## src/rtl/chop_seq_ctrl_pkg.sv

```systemverilog
// Shared constants for the chopper sequencer: state encoding and timing defaults.
package chop_pkg;
  localparam logic [1:0] ST_IDLE  = 2'd0;
  localparam logic [1:0] ST_ARMED = 2'd1;
  localparam logic [1:0] ST_RUN   = 2'd2;
  localparam logic [1:0] ST_DONE  = 2'd3;

  localparam int unsigned MIN_HOLD   = 3;
  localparam int unsigned DEF_CHANGE = 500;
  localparam int unsigned DEF_MAX    = 1000;
endpackage

```

## src/rtl/chop_seq_ctrl_if.sv

```systemverilog
// Host-side command/config bus and chop_gen-side drive bus of the chopper sequencer.
interface chop_seq_ctrl_if;
  logic [31:0] cfg_change_count;
  logic [31:0] cfg_max_count;
  logic [31:0] cfg_num_periods;
  logic        cfg_wr;
  logic        arm;
  logic        trigger;
  logic        soft_stop;
  logic        abort;
  logic        chop_en_o;
  logic [31:0] change_count_o;
  logic [31:0] max_count_o;
  logic        period_strobe_o;
  logic [31:0] run_count_o;
  logic [1:0]  state_o;
  logic        cfg_err_o;
  logic        done_o;

  modport master (
    output cfg_change_count, cfg_max_count, cfg_num_periods, cfg_wr,
           arm, trigger, soft_stop, abort,
    input  chop_en_o, change_count_o, max_count_o, period_strobe_o,
           run_count_o, state_o, cfg_err_o, done_o
  );

  modport slave (
    input  cfg_change_count, cfg_max_count, cfg_num_periods, cfg_wr,
           arm, trigger, soft_stop, abort,
    output chop_en_o, change_count_o, max_count_o, period_strobe_o,
           run_count_o, state_o, cfg_err_o, done_o
  );
endinterface

```

## src/rtl/chop_seq_ctrl_cfg_check.sv

```systemverilog
// Combinational validity of a chop timing pair; also used by the host register file readback.
module chop_cfg_check #(
  parameter int unsigned MIN_HOLD = chop_pkg::MIN_HOLD
) (
  input  logic [31:0] change_count,
  input  logic [31:0] max_count,
  output logic        ok
);
  logic [31:0] high_len;

  // Subtract only when ordered so an inverted pair cannot wrap into a large "valid" length.
  always_comb begin
    high_len = '0;
    if (max_count > change_count) high_len = max_count - change_count;
    ok = (change_count >= MIN_HOLD) && (max_count > change_count) && (high_len >= MIN_HOLD);
  end
endmodule

```

## src/rtl/chop_seq_ctrl.sv

```systemverilog
// Chopper sequencer: pending/active timing shadow regs, run FSM and period counter for chop_gen.
module chop_seq_ctrl #(
  parameter int unsigned MIN_HOLD   = chop_pkg::MIN_HOLD,
  parameter int unsigned DEF_CHANGE = chop_pkg::DEF_CHANGE,
  parameter int unsigned DEF_MAX    = chop_pkg::DEF_MAX
) (
  input  logic            clk,
  input  logic            reset_n,
  chop_seq_ctrl_if.slave  bus
);
  import chop_pkg::*;

  logic [1:0]  state_q, state_d;
  logic [31:0] pend_change_q, pend_change_d, pend_max_q, pend_max_d, pend_num_q, pend_num_d;
  logic [31:0] change_q, change_d, max_q, max_d, num_q, num_d;
  logic [31:0] phase_q, phase_d, run_q, run_d;
  logic        chop_en_q, chop_en_d, stop_pend_q, stop_pend_d;
  logic        cfg_err_q, cfg_err_d, done_q, done_d;
  logic        cfg_ok, wrap, last_period, stop_now;
  logic [31:0] run_inc;

  chop_cfg_check #(.MIN_HOLD(MIN_HOLD)) u_cfg_check (
    .change_count (bus.cfg_change_count),
    .max_count    (bus.cfg_max_count),
    .ok           (cfg_ok)
  );

  // Strobe is decoded from flops only, so it is high on the last sample of the period itself.
  assign wrap        = (state_q == ST_RUN) && (phase_q == max_q - 32'd1);
  assign last_period = (num_q != '0) && (({1'b0, run_q} + 33'd1) == {1'b0, num_q});
  assign stop_now    = stop_pend_q | bus.soft_stop;
  assign run_inc     = (run_q == '1) ? run_q : run_q + 32'd1;

  always_comb begin
    state_d       = state_q;
    pend_change_d = pend_change_q;
    pend_max_d    = pend_max_q;
    pend_num_d    = pend_num_q;
    change_d      = change_q;
    max_d         = max_q;
    num_d         = num_q;
    phase_d       = '0;
    run_d         = run_q;
    chop_en_d     = chop_en_q;
    stop_pend_d   = stop_pend_q;
    cfg_err_d     = cfg_err_q;
    done_d        = 1'b0;

    if (bus.cfg_wr) begin
      cfg_err_d = !cfg_ok;
      if (cfg_ok) begin
        pend_change_d = bus.cfg_change_count;
        pend_max_d    = bus.cfg_max_count;
        pend_num_d    = bus.cfg_num_periods;
      end
    end

    // Outside a run chop_gen is idle, so pending timing can follow freely.
    if (state_q != ST_RUN) begin
      change_d = pend_change_q;
      max_d    = pend_max_q;
      num_d    = pend_num_q;
    end

    if (bus.abort) begin
      state_d     = ST_IDLE;
      chop_en_d   = 1'b0;
      stop_pend_d = 1'b0;
      done_d      = (state_q == ST_RUN) || (state_q == ST_ARMED);
    end else begin
      case (state_q)
        ST_IDLE: if (bus.arm) begin
          state_d = ST_ARMED;
          run_d   = '0;
        end
        ST_ARMED: if (bus.trigger) begin
          state_d   = ST_RUN;
          chop_en_d = 1'b1;
        end
        ST_RUN: begin
          if (bus.soft_stop) stop_pend_d = 1'b1;
          if (wrap) begin
            change_d = pend_change_q;
            max_d    = pend_max_q;
            num_d    = pend_num_q;
            run_d    = run_inc;
            if (last_period || stop_now) begin
              state_d     = ST_DONE;
              chop_en_d   = 1'b0;
              stop_pend_d = 1'b0;
              done_d      = 1'b1;
            end
          end else begin
            phase_d = phase_q + 32'd1;
          end
        end
        default: state_d = ST_IDLE;
      endcase
    end
  end

  always_ff @(posedge clk) begin
    if (!reset_n) begin
      state_q       <= ST_IDLE;
      pend_change_q <= DEF_CHANGE;
      pend_max_q    <= DEF_MAX;
      pend_num_q    <= '0;
      change_q      <= DEF_CHANGE;
      max_q         <= DEF_MAX;
      num_q         <= '0;
      phase_q       <= '0;
      run_q         <= '0;
      chop_en_q     <= 1'b0;
      stop_pend_q   <= 1'b0;
      cfg_err_q     <= 1'b0;
      done_q        <= 1'b0;
    end else begin
      state_q       <= state_d;
      pend_change_q <= pend_change_d;
      pend_max_q    <= pend_max_d;
      pend_num_q    <= pend_num_d;
      change_q      <= change_d;
      max_q         <= max_d;
      num_q         <= num_d;
      phase_q       <= phase_d;
      run_q         <= run_d;
      chop_en_q     <= chop_en_d;
      stop_pend_q   <= stop_pend_d;
      cfg_err_q     <= cfg_err_d;
      done_q        <= done_d;
    end
  end

  assign bus.chop_en_o       = chop_en_q;
  assign bus.change_count_o  = change_q;
  assign bus.max_count_o     = max_q;
  assign bus.period_strobe_o = wrap;
  assign bus.run_count_o     = run_q;
  assign bus.state_o         = state_q;
  assign bus.cfg_err_o       = cfg_err_q;
  assign bus.done_o          = done_q;
endmodule
```

## src/flat_wrapper.sv

```systemverilog
// flat-port wrapper written by rule: the top's interface ports become plain ports
module chop_seq_ctrl_flat import chop_pkg::*;
#(
  parameter int unsigned MIN_HOLD   = chop_pkg::MIN_HOLD,
  parameter int unsigned DEF_CHANGE = chop_pkg::DEF_CHANGE,
  parameter int unsigned DEF_MAX    = chop_pkg::DEF_MAX
)
  (clk, reset_n, bus_cfg_change_count, bus_cfg_max_count, bus_cfg_num_periods, bus_cfg_wr, bus_arm, bus_trigger, bus_soft_stop, bus_abort, bus_chop_en_o, bus_change_count_o, bus_max_count_o, bus_period_strobe_o, bus_run_count_o, bus_state_o, bus_cfg_err_o, bus_done_o);
  chop_seq_ctrl_if bus_i ();
  input  logic clk;
  input  logic reset_n;
  input wire logic [$bits(bus_i.cfg_change_count)-1:0] bus_cfg_change_count;
  input wire logic [$bits(bus_i.cfg_max_count)-1:0] bus_cfg_max_count;
  input wire logic [$bits(bus_i.cfg_num_periods)-1:0] bus_cfg_num_periods;
  input wire logic [$bits(bus_i.cfg_wr)-1:0] bus_cfg_wr;
  input wire logic [$bits(bus_i.arm)-1:0] bus_arm;
  input wire logic [$bits(bus_i.trigger)-1:0] bus_trigger;
  input wire logic [$bits(bus_i.soft_stop)-1:0] bus_soft_stop;
  input wire logic [$bits(bus_i.abort)-1:0] bus_abort;
  output wire logic [$bits(bus_i.chop_en_o)-1:0] bus_chop_en_o;
  output wire logic [$bits(bus_i.change_count_o)-1:0] bus_change_count_o;
  output wire logic [$bits(bus_i.max_count_o)-1:0] bus_max_count_o;
  output wire logic [$bits(bus_i.period_strobe_o)-1:0] bus_period_strobe_o;
  output wire logic [$bits(bus_i.run_count_o)-1:0] bus_run_count_o;
  output wire logic [$bits(bus_i.state_o)-1:0] bus_state_o;
  output wire logic [$bits(bus_i.cfg_err_o)-1:0] bus_cfg_err_o;
  output wire logic [$bits(bus_i.done_o)-1:0] bus_done_o;
  assign bus_i.cfg_change_count = bus_cfg_change_count;
  assign bus_i.cfg_max_count = bus_cfg_max_count;
  assign bus_i.cfg_num_periods = bus_cfg_num_periods;
  assign bus_i.cfg_wr = bus_cfg_wr;
  assign bus_i.arm = bus_arm;
  assign bus_i.trigger = bus_trigger;
  assign bus_i.soft_stop = bus_soft_stop;
  assign bus_i.abort = bus_abort;
  assign bus_chop_en_o = bus_i.chop_en_o;
  assign bus_change_count_o = bus_i.change_count_o;
  assign bus_max_count_o = bus_i.max_count_o;
  assign bus_period_strobe_o = bus_i.period_strobe_o;
  assign bus_run_count_o = bus_i.run_count_o;
  assign bus_state_o = bus_i.state_o;
  assign bus_cfg_err_o = bus_i.cfg_err_o;
  assign bus_done_o = bus_i.done_o;
  chop_seq_ctrl #(.MIN_HOLD(MIN_HOLD), .DEF_CHANGE(DEF_CHANGE), .DEF_MAX(DEF_MAX)) u_core (.clk(clk), .reset_n(reset_n), .bus(bus_i));
endmodule
```

## config.mk

```make
export PLATFORM = asap7
export DESIGN_NAME = chop_seq_ctrl_flat
export DESIGN_NICKNAME = d
export VERILOG_FILES = /design/src/rtl/chop_seq_ctrl_pkg.sv /design/src/rtl/chop_seq_ctrl_if.sv /design/src/rtl/chop_seq_ctrl_cfg_check.sv /design/src/rtl/chop_seq_ctrl.sv /design/src/flat_wrapper.sv
export SDC_FILE = /design/constraint.sdc
export NUM_CORES = 1
export LEC_CHECK = 0
export ABC_AREA = 1
export BUFFER_PORTS_ARGS = -buffer_cell BUFx4_ASAP7_75t_R
export CORE_MARGIN = 2.5
export CORE_UTILIZATION = 50
export CORNER = TC
export CTS_CLUSTER_DIAMETER = 5
export DETAILED_ROUTE_END_ITERATION = 8
export PLACE_DENSITY = 0.73
export SETUP_SLACK_MARGIN = 15.0
export SLEW_MARGIN = 10
export SYNTH_ARGS = -nofsm -noshare
export SYNTH_HDL_FRONTEND = slang
export SYNTH_SLANG_ARGS = --single-unit
```

## constraint.sdc

```tcl
# times in ps, capacitances in fF
create_clock -name clk -period 460 [get_ports clk]
set_input_delay 92 -clock clk [delete_from_list [all_inputs] [get_ports clk]]
set_output_delay 92 -clock clk [all_outputs]
set_load 1 [all_outputs]
```

# Yosys cells after proc, flatten, opt, wreduce, memory -nomap -nowiden
# Index checks and enable logic that the tools add are counted.
[word_totals] regBits=262 inputBits=103
[classes] n_bitwise=4 n_lt_le_gt_ge=3 n_reduce_logical=17 eq_ne=11 add_sub_neg=5 muxes=33
[ops] operator="$mux W32" n=16
[ops] operator="$add A32 B1 Y32 const B" n=2
[ops] operator="$ge A32 B2 Y1 const B" n=2
[ops] operator="$pmux W32 S2" n=1
[ops] operator="$add A32 B1 Y33 const B" n=1
[ops] operator="$eq A33 B32 Y1" n=1
[ops] operator="$eq A32 B32 Y1" n=1
[ops] operator="$eq A32 B32 Y1 const B" n=1
[ops] operator="$gt A32 B32 Y1" n=1
[ops] operator="$reduce_bool A32 Y1" n=1
[ops] operator="$sub A32 B1 Y32 const B" n=1
[ops] operator="$sub A32 B32 Y32" n=1
[ops] operator="$ne A2 B2 Y1 const B" n=6
[ops] operator="$mux W1" n=10
[ops] operator="$mux W2" n=4
[ops] operator="$reduce_and A4 Y1" n=2
[ops] operator="$pmux W2 S3" n=1
[ops] operator="$reduce_and A5 Y1" n=1
[ops] operator="$logic_and A1 B1 Y1" n=4
[ops] operator="$reduce_bool A2 Y1" n=2
[ops] operator="$reduce_or A4 Y1" n=1
[ops] operator="$not A1 Y1" n=3
[ops] operator="$eq A2 B1 Y1 const B" n=1
[ops] operator="$eq A2 B2 Y1 const B" n=1
[ops] operator="7 further kinds" n=8

# Depth between registers and ports, before layout
# Gate-level depths: netlist (run 1).
[logic_depth] word_depth=8 mapped_depth=20

# Hierarchy
# From an unflattened synthesis (run 1), not the netlist that was laid out.
[unflattened] hier_cells=2380 hier_area_um2=277.851
[modules_own_cells] module="chop_seq_ctrl" n_inst=1 cells_per_inst=1898 area_per_inst_um2=231.253 seq_area_each_um2=76.399
[modules_own_cells] module="chop_cfg_check" n_inst=1 cells_per_inst=482 area_per_inst_um2=46.598 seq_area_each_um2=0.000

# Worst setup path after synthesis (run 1)
# OpenSTA, ideal clock, no wires.
[synth_timing] path_type="register -> register" startpoint="reg u_core.max_q[1] (netlist: u_core.bus.max_count_o[1])" endpoint="reg u_core.run_q[12] (netlist: u_core.bus.run_count_o[12])" n_path_buf=1 setup_time_ps=21.5 setup_slack_ps=-22.5 path_stages_with_launch=16 t_arrival_ps=461.0 cell_sequence="DFFHQNx1 NAND3x2 NOR3x2 NAND2x2 NOR2x1 XOR2x2 XOR2x2 INVx1 OAI21x1 NOR2x1 NAND3x1 NOR3x2 OAI21x1 BUFx4f OAI21x1 AOI21x1"
[synth_via] elab_chain_len=5
[synth_lines] item="start: declaration" line_no="chop_seq_ctrl.sv:15" text="logic [31:0] change_q, change_d, max_q, max_d, num_q, num_d;"
[synth_lines] item="start signal: assignment" line_no="chop_seq_ctrl.sv:123" text="max_q <= max_d;"
[synth_lines] item="$sub A32 B1 Y32" line_no="chop_seq_ctrl.sv:29" text="assign wrap = (state_q == ST_RUN) && (phase_q == max_q - 32'd1);"
[synth_lines] item="$eq A32 B32 Y1" line_no="chop_seq_ctrl.sv:29"
[synth_lines] item="$logic_and A1 B1 Y1" line_no="chop_seq_ctrl.sv:29"
[synth_lines] item="$ne A2 B2 Y1 (no source line)"
[synth_lines] item="$reduce_and A5 Y1 (no source line)"
[synth_lines] item="end signal: assignment" line_no="chop_seq_ctrl.sv:126" text="run_q <= run_d;"
[synth_lines] item="end: declaration" line_no="chop_seq_ctrl.sv:16" text="logic [31:0] phase_q, phase_d, run_q, run_d;"
# Every way passes these cells.
# A chain may end at the register's enable or synchronous reset.

# Worst setup path in the final report (run 1)
[layout_timing] startpoint="reg u_core.max_q[2] (netlist: u_core.bus.max_count_o[2])" endpoint="out bus_period_strobe_o"
[layout_via] elab_chain_len=3
[layout_lines] item="$sub A32 B1 Y32" line_no="chop_seq_ctrl.sv:29"
[layout_lines] item="$eq A32 B32 Y1" line_no="chop_seq_ctrl.sv:29"
[layout_lines] item="$logic_and A1 B1 Y1" line_no="chop_seq_ctrl.sv:29"
[layout_lines] item="end: declaration" line_no="flat_wrapper.sv:23" text="output wire logic [$bits(bus_i.period_strobe_o)-1:0] bus_period_strobe_o;"
# Every way passes these cells.

==> flow_summary_export.csv, run 1 <==
group,metric,value,unit
clocking,cts_tree,"done",
cells_and_area,area_growth,28.6,%
hold_path,min_path_cells,3,
die,core_area,585,sq um
yosys,synth-compound-area-share,0.216,
yosys,async_reset_ff_frac,0,
die,fp.dieH,29.4,um
timing,rsz0062_at_grt,"true",
run_status,violations,"negative setup slack",
yosys,synthTopCellsByArea,"DFFHQNx1 26%, OAI21x1 11%, NOR2x1 11%",
timing,period_needed,568,ps
global_routing,grt_usage,0.101,
timing,layout_setup_ws,-108,ps
timing,timing.fmax,1760,MHz
timing,timing_hold_violations_final,0,
cells_and_area,diodes,0,
drt,drc,0,
drt,routed_wl,7410,um
run_status,status,"finished, violations left",
timing,whs,24.5,ps
power_and_ir_drop,powerDensity,7030,nW/um^2
die,boundaryPins,205,
yosys,syn-num-nets,2670,
timing,setup_viol,165,
yosys,yosys.area_share.simple,0.362,
cells_and_area,fin_nets,3133,
cells_and_area,n_fill_cell,2876,
clocking,cts.htree.levels,2,
setup_path,arrival,476,ps
timing,maxSlewViolCount,0,
clocking,clk_path_buf_depth,3,
drt,ant_nets,0,
setup_path,cp_max_fo,3,
yosys,synth_xor_area_frac,0.0755,
setup_path,critPathKind,"register to primary output",
setup_path,reg2reg_depth,20,
power_and_ir_drop,vdd_drop_max,3.72,mV
yosys,synth_seq_cells,262,
yosys,yosysTopAreaCell,"DFFHQNx1",
die,start_util,0.509,
yosys,synth_cells,2567,
hold_path,hp-class,"input port to register",
clocking,cts_sinks,262,
yosys,ys_types,36,
clocking,hold_buffers,0,
yosys,syn_avg_cell_area,0.116,sq um
timing,skew,11.0,ps
timing,tightest_slew,221,ps
clocking,cts_buffers,43,
setup_path,worstPathRequired,368,ps
yosys,synth-warning-count,1,
drt,vias,22500,
drt,drtIter0Drc,264,
power_and_ir_drop,p_leak,383,nW
timing,max_slew_margin,0.309,
yosys,synth_area,298,sq um
timing,finalCritPeriodShare,1.24,
global_routing,grt_max_degree,68,
place,portBuffers,204,
yosys,yosysSeqAreaShare,0.257,
yosys,synth_comb_area_leader,"simple AND/OR/NAND/NOR gates",
drt,vias_per_cell,6.93,
drt,routedWlPerCell,2.28,um
place,placement.cell_area,345,sq um
yosys,ys.flop_type,"DFFHQNx1",
place,place_ws,-57.1,ps
cells_and_area,drive_gt1_frac,0.343,
yosys,synth_fa_ha_area_frac,0.00132,
place,place_congestion,0.614,
die,die_area,864,sq um
setup_path,start_kind,"register",
die,num_rows,89,
die,die_w,29.4,um
cells_and_area,final_area,383,sq um
clocking,clk_latency,98,ps
place,post-dp-hpwl,5820,um
yosys,synth_top_area_share,0.257,
job,cap_violations,0,
clocking,root_buffer,"BUFx8",
drt,drt-pass1-iter-count,5,
setup_path,endpoint_kind,"primary output",
global_routing,grt_pass1_wl,11300,um
global_routing,grt_pass1_vias,21100,
clocking,clk_pin_slew,12,ps
global_routing,grt.overflow.total,0,
[through the flow]
step	TNS, ps	total power [W]	util	cells
after detailed placement	-6722	0.00143	0.589	3108
after floorplan	-1182	0.00127	-	2567
after global placement	-5670	0.00142	0.589	3108
final	-7794	0.00269	0.654	3243
after CTS	-4804	0.00269	0.647	3238
after global routing	-10672	0.00276	0.654	3243
[cells in the mapped netlist, types with 2 or more instances]
cell and number:
AND2x2 190, AOI22x1 2, MAJx2 3, NAND3x2 3, XNOR2x2 48, AO21x1 84, NOR3x1 45, NOR3x2 4
BUFx4 6, OR2x2 7, OR3x1 16, NAND3x1 94, NAND2x1 249, INVx1 388, AOI211x1 6, OAI21x1 287
AND3x1 66, OR4x1 11, NOR2x1 372, OR5x1 4, XOR2x2 91, NAND2x2 9, AOI21x1 171, AND4x1 8
OA21x2 18, OAI22x1 2, DFFHQNx1 262, NOR2x2 6, INVx2 5, BUFx4f 2, BUFx3 12, BUFx6f 4
BUFx2 89
[timing repair]
action	4_1_cts	5_1_grt
setup buffers	27	4
hold endpoints to repair	0	0
pin swaps	73	73
gates resized for setup	136	51
cloned	24	3
setup endpoints to repair	165	165
[flip-flops by register name, summed over array words and instances, names as in the netlist, 2 cells and up]
name and flops:
u_core.bus.max_count_o 32, u_core.bus.run_count_o 32, u_core.pend_max_q 32, u_core.pend_num_q 32, u_core.bus.change_count_o 32, u_core.bus.state_o 2, u_core.num_q 32, u_core.phase_q 32
u_core.pend_change_q 32
[area by class of cell]
type | instances | area, sq um | share of cell area
Sequential cell | 262 | 76.4 | 0.200
Multi-Input combinational cell | 1799 | 205 | 0.536
Timing Repair Buffer | 531 | 57.5 | 0.150
Clock buffer | 58 | 16.9 | 0.0442
Clock inverter | 22 | 4.24 | 0.0111
Inverter | 393 | 17.5 | 0.0457
Tap cell | 178 | 5.19 | 0.0136
[cells by family after synthesis]
family	Yosys count
AND/OR/NAND/NOR	1085
AO/OA/AOI/OAI	571
buffers and inverters	506
flip-flops	262
XOR/XNOR	140
adder cells (fa/ha/maj)	3
[final timing paths]
check / startpoint / to / slack, ps
hold reg to reg: u_core.phase_q[30] / u_core.phase_q[30] / 59
hold / removal: reset_n / u_core.pend_num_q[4] / 24
setup / recovery: u_core.bus.max_count_o[2] / bus_period_strobe_o / -108
setup reg to reg: u_core.bus.max_count_o[6] / u_core.bus.run_count_o[28] / -63
[cell usage in the layout, fill, tap and decap left out, drive strengths merged, types with 8 or more instances in the layout]
master / synthesis / final
DFFHQN: 262 / 262
NOR2: 378 / 378
AND2: 190 / 190
AND3: 66 / 66
OA21: 18 / 18
AO21: 84 / 84
XNOR2: 48 / 48
AND4: 8 / 8
BUF: 113 / 589
INV: 393 / 408
NOR3: 49 / 49
AOI21: 171 / 171
XOR2: 92 / 92
OAI21: 287 / 287
OR4: 11 / 11
OR3: 16 / 16
NAND2: 258 / 258
NAND3: 97 / 97
[routing by layer]
layer / routed length, um / vias to the layer above / global-route usage / part of all wire
M7: 0 / - / 0 / 0
M6: 4 / 0 / 0 / 0.00054
M5: 279 / 2 / 0.0253 / 0.038
M4: 762 / 213 / 0.0275 / 0.10
M3: 3630 / 1111 / 0.208 / 0.49
M2: 2730 / 12200 / 0.229 / 0.37
M1: - / 8987 / - / -
[where the power goes]
group / internal, W / total, W / switching, W / leakage (nW)
Sequential: 0.000739 / 0.000770 / 0.0000301 / 58.2
Combinational: 0.000327 / 0.000689 / 0.000362 / 294
Clock: 0.000816 / 0.00123 / 0.000418 / 30.3
Total: 0.00188 / 0.00269 / 0.000810 / 383
[critical path: stages (launching register included)]
cell	delay [ps]
DFFHQNx1	62
NAND3x2	36
NOR3x2	28
NAND2x2	26
NOR2x1	20
NAND2x1	20
NAND2x1	19
NAND3x1	23
NAND2x1	16
AND2x2	23
NAND3x1	20
NOR3x1	19
NAND3x1	19
INVx1	21
BUFx4f	23
(Power assumes the default switching activity.)
==> run 2: changes to the inputs <==
Settings changed: CORE_UTILIZATION 50 to 55, PLACE_DENSITY 0.73 to 0.79.
==> run 2 against run 1 <==
Effect of this change:
- the run still ends with negative setup slack unresolved
- combinational power grew 3%
- worst setup slack lost 3.6 ps
- critical path depth up 2
- critical path type unchanged
- largest cell class unchanged
- highest routed layer is now M5
==> flow_summary_export.csv, run 2 (synthesis results as in run 1) <==
group,metric,value,unit
run_status,status,"finished, violations left",
run_status,violations,"negative setup slack",
timing,skew,9.23,ps
cells_and_area,area_growth,30.3,%
timing,max_slew_margin,0.218,
clocking,hold_buffers,0,
global_routing,grt_max_degree,68,
setup_path,arrival,480,ps
global_routing,grt.overflow.total,0,
die,num_rows,85,
drt,drc,0,
clocking,root_buffer,"BUFx8",
clocking,cts_tree,"done",
die,die_w,28.3,um
global_routing,grt_pass1_vias,21600,
timing,tightest_slew,250,ps
setup_path,start_kind,"register",
hold_path,hold_start,"bus_cfg_num_periods[7]",
drt,ant_nets,0,
drt,vias,22800,
cells_and_area,fin_nets,3176,
drt,routedWlPerCell,2.32,um
power_and_ir_drop,vdd_drop_max,3.05,mV
die,start_util,0.558,
place,place_ws,-63.6,ps
clocking,clk_pin_slew,13,ps
drt,vias_per_cell,6.95,
setup_path,worstPathRequired,368,ps
cells_and_area,final_common_cell,"INVx1",
cells_and_area,layout_common_cells,"379 x INVx1, 365 x NOR2x1, 287 x OAI21x1, 287 x BUFx3, 261 x DFFHQNx1",
die,die_area,799,sq um
power_and_ir_drop,finalPower,0.00271,W
cells_and_area,drive_gt1_frac,0.354,
job,cap_violations,0,
setup_path,cp-startpoint,"u_core.bus.max_count_o[5]",
hold_path,hp-class,"input port to register",
drt,routed_wl,7600,um
clocking,clk_latency,97,ps
timing,finalCritPeriodShare,1.24,
place,portBuffers,204,
global_routing,grt_usage,0.110,
place,post-dp-hpwl,5850,um
drt,drtIter0Drc,277,
timing,rsz0062_at_grt,"true",
drt,drt-pass1-iter-count,4,
timing,timing.setup.tns,-7233,ps
timing,setup_viol,165,
setup_path,critPathKind,"register to primary output",
power_and_ir_drop,p_leak,390,nW
clocking,cts.htree.levels,2,
die,boundaryPins,205,
timing,layout_setup_ws,-112,ps
cells_and_area,diodes,0,
timing,timing.fmax,1750,MHz
clocking,cts_sinks,262,
setup_path,cp_max_fo,4,
clocking,clk_path_buf_depth,3,
global_routing,grt_pass1_wl,11400,um
die,core_area,533,sq um
timing,maxSlewViolCount,0,
timing,timing_hold_violations_final,0,
setup_path,r2r-start,"u_core.bus.max_count_o[5]",
place,place_congestion,0.609,
setup_path,endpoint_kind,"primary output",
die,fp.dieH,28.3,um
clocking,cts_buffers,41,
power_and_ir_drop,powerDensity,7000,nW/um^2
timing,period_needed,572,ps
run 2: cell types whose count changed in the layout (fill, tap and decap cells not counted), sizes merged:
cell / previous run / this run
BUF: 589 / 634
INV: 408 / 406
CKINVDC: 7 / 5
run 2: final cells by class:
type / instances / area (sq um)
inverters: 393 / 17.4
flip-flops and latches: 262 / 76.4
clock inverters: 18 / 3.11
well taps: 170 / 4.96
clock buffers: 58 / 17.5
multi-input cells: 1799 / 206
repair buffers: 576 / 62.5
fillers: 2366 / 145
run 2: final timing paths:
kind                                                  end  depth (start not counted)  slack [ps]
worst max register to register  u_core.bus.max_count_o[0]                         20         -65
worst max-delay path                  bus_period_strobe_o                         16        -112
worst min register to register         u_core.phase_q[30]                          1          60
worst min-delay path                 u_core.pend_num_q[7]                          3          27
run 2: stage by stage:
| stage | instance area [sq um] | hold slack, ps | util | std cells |
|---|---|---|---|---|
| after floorplan | 305 | 54.3 | - | 2567 |
| after global placement | 348 | 56.8 | 0.654 | 3142 |
| after detailed placement | 348 | 57.9 | 0.654 | 3142 |
| after CTS | 378 | 22.9 | 0.709 | 3262 |
| after global routing | 388 | 22.2 | 0.728 | 3276 |
| final | 388 | 26.6 | 0.728 | 3276 |
run 2: power breakdown:
group	internal [W]	total, W	switching [W]
Clock	0.000838	0.00123	0.000394
Sequential	0.000739	0.000771	0.0000314
Combinational	0.000340	0.000709	0.000368
Total	0.00192	0.00271	0.000794
run 2: critical path: stages (launching register included):
cell and delay, ps:
DFFHQNx2 76, NAND2x2 20, NOR2x2 17, NAND2x2 16, NOR2x2 25, NAND3x2 27, NOR2x1 22, NAND2x1 18
BUFx3 21, BUFx3 17, AOI21x1 11, NOR3x1 19, NAND3x1 15, NOR3x1 16, NAND3x1 17, INVx1 18
BUFx4f 20
run 2: repair_timing:
item                                    CTS  global route
setup buffers                            30             8
gates resized for setup                  87           112
pin swaps                                30            36
endpoints found under the setup margin  165           169
cloned                                   15            10
run 2: per-layer routing:
layer	global-route usage	wire length, um	vias up
M7	0	0	-
M6	0	0	0
M5	0.0237	248	0
M4	0.0353	906	198
M3	0.235	3870	1273
M2	0.239	2580	12200
M1	-	-	9062
==> run 3: changes to the inputs <==
Clock period 460 ps to 510 ps, I/O delays scaled along.
==> run 3 against run 2 <==
Effect of this change:
- the flow still finishes with violations (negative setup slack)
- hold slack improved by 9.7 ps
- largest power group unchanged
- sequential share of layout area rose by 0.66 points
- power fell by 11%
- routed wire length fell by 1.6%
==> flow_summary_export.csv, run 3 (synthesis results as in run 1) <==
group,metric,value,unit
setup_path,cp_top_family,"simple AND/OR/NAND/NOR gates",
timing,period_needed,578,ps
place,portBuffers,204,
drt,drt-pass1-iter-count,4,
setup_path,cp_max_fo,4,
cells_and_area,area_growth,26.0,%
power_and_ir_drop,p_leak,372,nW
place,placement.cell_area,333,sq um
setup_path,slowest_delay,63,ps
timing,max_slew_margin,0.345,
global_routing,grt.overflow.total,0,
job,cap_violations,0,
drt,routed_wl,7470,um
place,place_congestion,0.617,
power_and_ir_drop,finalPower,0.00242,W
cells_and_area,fin_nets,3077,
cells_and_area,layout_common_cells,"380 x INVx1, 366 x NOR2x1, 287 x OAI21x1",
drt,ant_nets,0,
hold_path,hp-class,"input port to register",
die,num_rows,85,
timing,setup_viol,56,
drt,routedWlPerCell,2.35,um
timing,maxSlewViolCount,0,
cells_and_area,drive_gt1_frac,0.330,
clocking,clk_latency,96,ps
power_and_ir_drop,power.internal,0.00172,W
setup_path,cpMostUsedCell,"NAND3x1",
timing,timing.setup.tns,-385,ps
timing,layout_setup_ws,-68.2,ps
global_routing,grt_usage,0.104,
die,fp.dieH,28.3,um
clocking,cts_tree,"done",
cells_and_area,final_area,375,sq um
setup_path,critPathKind,"register to primary output",
power_and_ir_drop,powerDensity,6450,nW/um^2
place,place_ws,-13.6,ps
timing,skew,9.57,ps
global_routing,grt_pass1_wl,10800,um
drt,vias_per_cell,7.13,
clocking,root_buffer,"BUFx8",
drt,wl_m3,3710,um
cells_and_area,diodes,0,
place,post-dp-hpwl,5520,um
global_routing,grt_max_degree,78,
timing,rsz0062_at_grt,"true",
setup_path,arrival,476,ps
timing,finalCritPeriodShare,1.13,
setup_path,start_kind,"register",
power_and_ir_drop,power.share.clock,0.465,
cells_and_area,final_common_cell,"INVx1",
timing,timing.fmax,1730,MHz
global_routing,grt_pass1_vias,20700,
cells_and_area,final_util,0.704,
clocking,cts.htree.levels,2,
clocking,cts_buffers,44,
power_and_ir_drop,p_sw_frac,0.290,
setup_path,crit_chain,"NAND3x2 > NOR3x2 > NAND2x2 > NOR2x1 > NAND2x1 > NAND2x1 > NAND3x1 > NAND2x2 > AND2x2 > NAND3x1 > NOR3x1 > NAND3x1 > INVx1 > BUFx4f",
setup_path,critPathSlowestCell,"DFFHQNx1",
drt,m2_length,2570,um
cells_and_area,n_fill_cell,2395,
run_status,status,"finished, violations left",
die,boundaryPins,205,
power_and_ir_drop,p_seq_frac,0.287,
die,die_area,799,sq um
power_and_ir_drop,comb_power_share,0.248,
drt,route.m4.wl,912,um
setup_path,cp.buffers_inverters,2,
timing,tightest_slew,209,ps
drt,vias,22700,
drt,drtIter0Drc,387,
clocking,clk_pin_slew,12,ps
power_and_ir_drop,netSwitchingPower,0.000703,W
cells_and_area,regArea,76.4,sq um
clocking,clk_path_buf_depth,3,
die,start_util,0.558,
clocking,cts_sinks,262,
drt,drc,0,
timing,timing_hold_violations_final,0,
die,core_area,533,sq um
setup_path,worstPathRequired,408,ps
power_and_ir_drop,vdd_drop_max,3.07,mV
die,die_w,28.3,um
setup_path,endpoint_kind,"primary output",
run_status,violations,"negative setup slack",
cells_and_area,multi_input_area,203,sq um
==> run 3: cell types whose count changed in the layout (fill, tap and decap cells not counted), moves of 3 or more <==
cell     before  now
BUFx16f      37   43
BUFx3       287  189
BUFx10        2    8
NOR3x2       18    7
BUFx6f       48   45
BUFx12f      33   25
AND2x2      106  142
AND2x4       84   48
NOR3x1       31   42
==> run 3: power by group through the flow <==
stage          Clock [W]  Sequential [W]  Combinational (W)
5_1_grt          0.00116        0.000696           0.000623
3_5_place_dp           0        0.000706           0.000546
3_3_place_gp           0        0.000705           0.000540
6_report         0.00113        0.000694           0.000599
4_1_cts          0.00113        0.000692           0.000556
2_1_floorplan          0        0.000702           0.000415
==> run 3: area by class of cell <==
cell class                 count  area share
multi-input combinational   1799       0.540
sequential                   262       0.204
timing repair buffer         474       0.142
clock buffer                  63      0.0485
inverter                     393      0.0464
tap                          170      0.0132
clock inverter                17     0.00591
==> run 3: worst reg2reg max path, stage by stage (launching register included) <==
cell and delay (ps):
DFFHQNx1 63, NAND3x2 38, NOR3x2 30, NAND2x2 27, NOR3x2 23, BUFx6f 25, BUFx6f 20, NAND3x2 18
INVx2 12, OAI21x1 18, BUFx3 23, BUFx3 17, AOI211x1 18, NAND2x1 27, NOR3x2 27, OAI21x1 25
BUFx3 33, BUFx6f 27, OAI21x1 15, AOI21x1 14
==> run 3: layer usage <==
metal / vias to the layer above / track usage / share of wire
M1: 8871 / - / -
M2: 12300 / 0.227 / 0.34
M3: 1306 / 0.216 / 0.50
M4: 213 / 0.0376 / 0.12
M5: 6 / 0.0250 / 0.037
M6: 0 / 0 / 0.00054
M7: - / 0 / 0
==> run 3: path summary, 6_finish.rpt <==
kind                                                 from                         to  slack [ps]  depth (start not counted)
worst max register to register  u_core.bus.max_count_o[2]  u_core.bus.run_count_o[3]         -16                         19
worst max-delay path            u_core.bus.max_count_o[2]        bus_period_strobe_o         -68                         14
worst min-delay path              bus_cfg_num_periods[18]      u_core.pend_num_q[18]          36                          3
worst min register to register         u_core.phase_q[30]         u_core.phase_q[30]          59                          1
==> run 3: repair_timing <==
action	4_1_cts	5_1_grt
setup endpoints to repair	75	149
pin swaps	32	83
hold endpoints to repair	0	0
gates resized for setup	17	182
setup buffers	29	37
cloned	3	25
hold buffers	0	0
==> run 3: per-stage QoR <==
step | cells | hold WS [ps]
finish | 3178 | 36.4
global route | 3178 | 31.7
CTS | 3118 | 31.9
detailed placement | 3006 | 57.5
global placement | 3006 | 58.4
floorplan | 2567 | 54.3
